$ cat src/rtl/wc_pkg.sv
// Shared constants and types for the Winograd convolution front end.
package wc_pkg;

    localparam int DW = 10;
    localparam int M  = 5;
    localparam int R  = 5;
    localparam int N  = M + R - 1;

    typedef enum logic [1:0] {
        FILL = 2'd0,
        STEP = 2'd1,
        PAD  = 2'd2,
        HOLD = 2'd3
    } state_t;

    typedef logic signed [DW-1:0] sample_t;

endpackage

$ cat src/rtl/wc_window_shreg.sv
// N-sample sliding window: shifts one element in at the LSB end per enable,
// where the element is either the input sample or a zero.
module wc_window_shreg
    import wc_pkg::*;
#(
    parameter int DW = wc_pkg::DW,
    parameter int N  = wc_pkg::N
) (
    input  logic            clk,
    input  logic            rst,
    input  logic            shift,
    input  logic            zero,
    input  logic            clr,
    input  logic [DW-1:0]   din,
    output logic [N*DW-1:0] next_window
);

    logic [N*DW-1:0] window_r;
    logic [DW-1:0]   elem_s;

    // next_window is the post-shift view so the tile register can capture it in the same edge
    always_comb begin
        elem_s      = zero ? {DW{1'b0}} : din;
        next_window = {window_r[(N-1)*DW-1:0], elem_s};
    end

    // Window storage; clear wins over shift so a new row starts from all zeros
    always_ff @(posedge clk or posedge rst) begin
        if (rst) begin
            window_r <= {(N*DW){1'b0}};
        end else if (clr) begin
            window_r <= {(N*DW){1'b0}};
        end else if (shift) begin
            window_r <= next_window;
        end
    end

endmodule

$ cat src/rtl/wc_tile_feeder.sv
// Builds overlapping N-sample tiles (stride M) from a serial sample stream,
// zero-padding the final tile of each row.
module wc_tile_feeder
    import wc_pkg::*;
#(
    parameter  int DW = wc_pkg::DW,
    parameter  int M  = wc_pkg::M,
    parameter  int R  = wc_pkg::R,
    localparam int N  = M + R - 1
) (
    input  logic            clk,
    input  logic            rst,
    input  logic [DW-1:0]   s_data,
    input  logic            s_valid,
    output logic            s_ready,
    input  logic            s_last,
    output logic [N*DW-1:0] tile,
    output logic            tile_valid,
    input  logic            tile_ready,
    output logic            tile_last,
    output logic [3:0]      tile_pad
);

    localparam logic [3:0] N_CNT = 4'(N);
    localparam logic [3:0] M_CNT = 4'(M);

    state_t          state_r, state_s;
    logic [3:0]      cnt_r, pad_cnt_r, target_s, cnt_inc_s;
    logic            fill_r;
    logic [N*DW-1:0] tile_r, next_window_s;
    logic            tile_valid_r, tile_last_r;
    logic [3:0]      tile_pad_r;
    logic            shift_s, zero_s, clr_s, done_s, done_last_s, hs_s;

    wc_window_shreg #(.DW(DW), .N(N)) u_window (
        .clk         (clk),
        .rst         (rst),
        .shift       (shift_s),
        .zero        (zero_s),
        .clr         (clr_s),
        .din         (s_data),
        .next_window (next_window_s)
    );

    assign s_ready    = ((state_r == FILL) || (state_r == STEP)) && !rst;
    assign tile       = tile_r;
    assign tile_valid = tile_valid_r;
    assign tile_last  = tile_last_r;
    assign tile_pad   = tile_pad_r;

    // Next-state and per-cycle strobes; PAD reuses the row's FILL/STEP target
    always_comb begin
        state_s     = state_r;
        shift_s     = 1'b0;
        zero_s      = 1'b0;
        clr_s       = 1'b0;
        done_s      = 1'b0;
        done_last_s = 1'b0;
        hs_s        = 1'b0;
        target_s    = fill_r ? N_CNT : M_CNT;
        cnt_inc_s   = cnt_r + 4'd1;
        case (state_r)
            FILL, STEP: begin
                if (s_valid && s_ready) begin
                    shift_s = 1'b1;
                    if (cnt_inc_s == target_s) begin
                        done_s      = 1'b1;
                        done_last_s = s_last;
                        state_s     = HOLD;
                    end else if (s_last) begin
                        state_s = PAD;
                    end else begin
                        state_s = state_r;
                    end
                end else begin
                    state_s = state_r;
                end
            end
            PAD: begin
                shift_s = 1'b1;
                zero_s  = 1'b1;
                if (cnt_inc_s == target_s) begin
                    done_s      = 1'b1;
                    done_last_s = 1'b1;
                    state_s     = HOLD;
                end else begin
                    state_s = PAD;
                end
            end
            HOLD: begin
                if (tile_ready) begin
                    hs_s    = 1'b1;
                    clr_s   = tile_last_r;
                    state_s = tile_last_r ? FILL : STEP;
                end else begin
                    state_s = HOLD;
                end
            end
            default: begin
                state_s = FILL;
            end
        endcase
    end

    // State register
    always_ff @(posedge clk or posedge rst) begin
        if (rst) begin
            state_r <= FILL;
        end else begin
            state_r <= state_s;
        end
    end

    // Counters and the registered tile presented during HOLD
    always_ff @(posedge clk or posedge rst) begin
        if (rst) begin
            cnt_r        <= 4'd0;
            pad_cnt_r    <= 4'd0;
            fill_r       <= 1'b1;
            tile_r       <= {(N*DW){1'b0}};
            tile_valid_r <= 1'b0;
            tile_last_r  <= 1'b0;
            tile_pad_r   <= 4'd0;
        end else if (done_s) begin
            cnt_r        <= 4'd0;
            pad_cnt_r    <= 4'd0;
            tile_r       <= next_window_s;
            tile_valid_r <= 1'b1;
            tile_last_r  <= done_last_s;
            tile_pad_r   <= pad_cnt_r + {3'd0, zero_s};
        end else begin
            if (shift_s) begin
                cnt_r <= cnt_inc_s;
            end
            if (zero_s) begin
                pad_cnt_r <= pad_cnt_r + 4'd1;
            end
            if (hs_s) begin
                tile_valid_r <= 1'b0;
                fill_r       <= tile_last_r;
            end
        end
    end

endmodule

$ cat config.mk
export PLATFORM = asap7
export DESIGN_NAME = wc_tile_feeder
export DESIGN_NICKNAME = d
export VERILOG_FILES = /design/src/rtl/wc_pkg.sv /design/src/rtl/wc_window_shreg.sv /design/src/rtl/wc_tile_feeder.sv
export SDC_FILE = /design/constraint.sdc
export NUM_CORES = 1
export LEC_CHECK = 0
export ABC_AREA = 1
export BUFFER_PORTS_ARGS = -buffer_cell BUFx2_ASAP7_75t_R
export CAP_MARGIN = 10
export CORE_MARGIN = 1
export CORE_UTILIZATION = 40
export CORNER = TC
export DETAILED_ROUTE_END_ITERATION = 12
export GPL_ROUTABILITY_DRIVEN = 0
export PLACE_DENSITY = 0.56
export SYNTH_ARGS = -nofsm -noshare
export SYNTH_HDL_FRONTEND = slang
export SYNTH_SLANG_ARGS = --single-unit
export TNS_END_PERCENT = 50
$ cat constraint.sdc
# times in ps, capacitances in fF
create_clock -name clk -period 1085 [get_ports clk]
set_clock_uncertainty 20 [all_clocks]
set_input_delay 54.25 -clock clk [delete_from_list [all_inputs] [get_ports clk]]
set_output_delay 54.25 -clock clk [all_outputs]
set_load 5 [all_outputs]
==> results.py <==
metrics = {
    "run_status": {
        "status": "finished clean",
    },
    "worst_setup_path": {
        "worstSetupEndpointType": "register",
        "criticalPathCategory": "reg2reg",
        "start_kind": "register",
        "cp_cell_sequence": "NOR2x2 > XOR2x2 > NAND2x1 > AOI21x1 > NAND2x2 > BUFx6f > BUFx6f > NAND2x1 > OAI21x1",
        "cp_max_fo": 111,
        "max_stage_delay_ps": 89,
        "path_buf_inv": 2,
        "cp_top_family": "buffers and inverters",
        "slowest_stage": "DFFASRHQNx1",
        "crit_arrival_ps": 610,
        "required_ps": 1125,
    },
    "power": {
        "p_sw_w": 0.000403,
        "pwr-share-seq_pct": 36.9,
        "p_leak_nw": 86.5,
        "irDropWorstVdd_mv": 1.95,
        "internal_power_w": 0.000504,
        "p_clk_share_pct": 18.0,
        "switching_share_pct": 44.4,
        "powerDensity_mw_per_mm2": 6250,
        "pwr-share-comb_pct": 45.1,
    },
    "clock_network": {
        "htreeDepth": 4,
        "cts-root-buf": "BUFx4",
        "cts.sinks": 187,
        "path_clk_slew_ps": 20,
        "worstSkewPairLatency_ps": 87,
        "cts_setup_buffers": 0,
        "clock_path_buffers": 2,
        "cts_tree": "built",
        "cts_inserted_buffers": 17,
    },
    "timing": {
        "setup-violations-final": 0,
        "min_period_over_period_pct": 52.5,
        "hold_viol_final": 0,
        "setup_tns_ps": 0,
        "fmax_ghz": 1.76,
        "finalCriticalPeriod_ps": 570,
        "worstMarginPinSlew_ps": 295,
        "finalMaxSlewViolations": 0,
        "rsz0062_at_grt": "false",
        "holdWs_ps": 3.83,
        "slew_headroom_pct": 7.68,
    },
    "die": {
        "die_w_um": 19.3,
        "core_area_um2": 294,
        "dieArea_um2": 373,
        "die_h_um": 19.3,
        "start_util_pct": 40.8,
        "ioPinCount": 112,
        "num_rows": 63,
    },
    "logic_synthesis": {
        "seq_area_frac_synth_pct": 59.1,
        "ys_ff_latch": 187,
        "synth_area_um2": 120,
        "synth_top_cell_by_area": "DFFASRHQNx1",
        "synthCells": 759,
        "avgSynthCellArea_um2": 0.158,
        "yosysUniqueCellTypes": 25,
        "synth_top_area_share_pct": 59.1,
        "yosys_warnings": 1,
        "synth_area_leaders": "DFFASRHQNx1, OAI21x1, NAND2x1",
    },
    "route": {
        "drc_errors": 0,
        "routedWlPerCell_um": 1.79,
        "num_vias": 7293,
        "finalWirelength_um": 2160,
        "drt_iter0_drc": 238,
        "firstDrtPassIters": 3,
        "viasPerCell": 6.05,
        "wl_m2_um": 927,
        "ant_nets": 0,
        "wl_m3_um": 1010,
        "wl_m4_um": 169,
    },
    "layout": {
        "synthToLayoutAreaGrowth_pct": 21.0,
        "diodes": 0,
        "drive_gt1_share_pct": 17.6,
        "fill_cells": 1558,
        "nNetsFinal": 1081,
    },
    "place": {
        "portBuffers": 111,
        "dp.final_hpwl_um": 1420,
    },
    "worst_hold_path": {
        "hold_class": "in2reg",
    },
    "global_routing": {
        "track_usage_pct": 7.36,
        "first_global_vias": 6858,
        "grt_pass1_wl_um": 3500,
        "grt_start_max_net_pins": 113,
        "grt_overflow": 0,
    },
    "flow_run": {
        "maxCapViolCount": 0,
    },
}
## metrics by stage
step / total power [W] / setup WS (ps) / cell area (um^2) / cells / utilization, %
after floorplan: 0.000680 / 447 / 128 / 945 / -
after global placement: 0.000749 / 526 / 137 / 1147 / 46.6
after detailed placement: 0.000751 / 505 / 137 / 1147 / 46.6
after CTS: 0.000916 / 576 / 145 / 1204 / 49.3
after global routing: 0.000945 / 530 / 145 / 1205 / 49.4
final: 0.000907 / 515 / 145 / 1205 / 49.4
## logic make-up after synthesis
family,after synthesis,share of synthesized area [%]
buffers and inverters,232,9.83
AO/OA/AOI/OAI,190,19.3
AND/OR/NAND/NOR,142,10.7
XOR/XNOR,7,0.937
flip-flops,187,59.1
other,1,0.0365
## repair_timing
action / in CTS / in global routing
gates resized for setup: 0 / 0
hold endpoints to repair: 47 / 1
endpoints found under the setup margin: 0 / 0
hold buffers: 25 / 1
## Yosys cell counts
library cell / count
OR3x1: 2
AO32x1: 10
AOI211x1: 1
NOR2x1: 12
TIEHIx1: 1
AO22x1: 71
DFFASRHQNx1: 187
NAND3x1: 1
BUFx3: 9
XNOR2x2: 2
AND3x4: 1
BUFx2: 24
BUFx4f: 3
NAND2x2: 1
OAI21x1: 101
AO21x1: 3
NOR3x1: 1
NOR2x2: 2
BUFx6f: 3
XOR2x2: 5
NAND2x1: 118
INVx1: 192
INVx2: 1
AOI21x1: 4
AND2x2: 4
## per-layer routing
metal,track usage [%],share of wire [%],up-vias
M7,0,0,-
M4,2.51,7.8,67
M1,-,-,2769
M2,18.5,43,4141
M5,1.81,2.6,0
M6,0,0,0
M3,13.6,47,316
## state kept, by name, summed over array words and instances, names as in the netlist
register / flops
fill_r: 1
tile: 90
cnt_r: 4
state_r: 2
tile_valid: 1
tile_last: 1
pad_cnt_r: 4
u_window.window_r: 80
tile_pad: 4
## worst reg2reg max path, delay by kind of cell, from the launching register on
family / cells / stage delay, ps
compound gates: 2 / 42
buf+inv: 2 / 190
flops: 1 / 89
simple gates: 4 / 168
xor+xnor: 1 / 35
## power groups by stage
stage	sequential (W)	combinational (W)	clock [W]
floorplan	0.000333	0.000347	0
global placement	0.000340	0.000409	0
detailed placement	0.000340	0.000411	0
global route	0.000340	0.000434	0.000171
finish	0.000335	0.000409	0.000163
CTS	0.000336	0.000414	0.000166
## worst paths after layout
| path | from | end | slack [ps] | cells after the start |
|---|---|---|---|---|
| max | cnt_r[0] | tile[13] | 515 | 9 |
| min | s_data[7] | tile[7] | 4 | 5 |
| max reg2reg | cnt_r[0] | tile[13] | 515 | 9 |
| min reg2reg | u_window.window_r[39] | tile[49] | 30 | 1 |
| max in group asynchronous | rst | u_window.window_r[9] | 764 | 5 |
| min in group asynchronous | rst | state_r[1] | 9 | 4 |
## area by class of cell
type                            count  area (um^2)  area share (%)
Multi-Input combinational cell    339         37.1            25.6
Timing Repair Buffer              141         10.5            7.21
Inverter                          193         8.51            5.87
Tap cell                          126         3.67            2.53
Clock buffer                       19         3.65            2.51
Sequential cell                   187         70.9            48.9
Tie cell                          187         8.18            5.64
Clock inverter                     13         2.55            1.76
## cell usage in the layout, fill, tap and decap left out, types with 2 or more instances in the layout
cell,Yosys,routed
BUFx6f,3,2
AO32x1,10,10
AND2x2,4,4
INVx8,0,2
AO21x1,3,3
BUFx10,0,17
TIEHIx1,1,187
AOI21x1,4,4
CKINVDCx5p33,0,3
INVx5,0,4
INVx4,0,2
DFFASRHQNx1,187,187
AO22x1,71,71
NOR2x2,2,2
XNOR2x2,2,2
BUFx3,9,2
INVx1,192,191
NOR2x1,12,12
CKINVDCx6p67,0,2
BUFx2,24,138
XOR2x2,5,5
OAI21x1,101,101
OR3x1,2,2
NAND2x1,118,118
(Power assumes the default switching activity.)
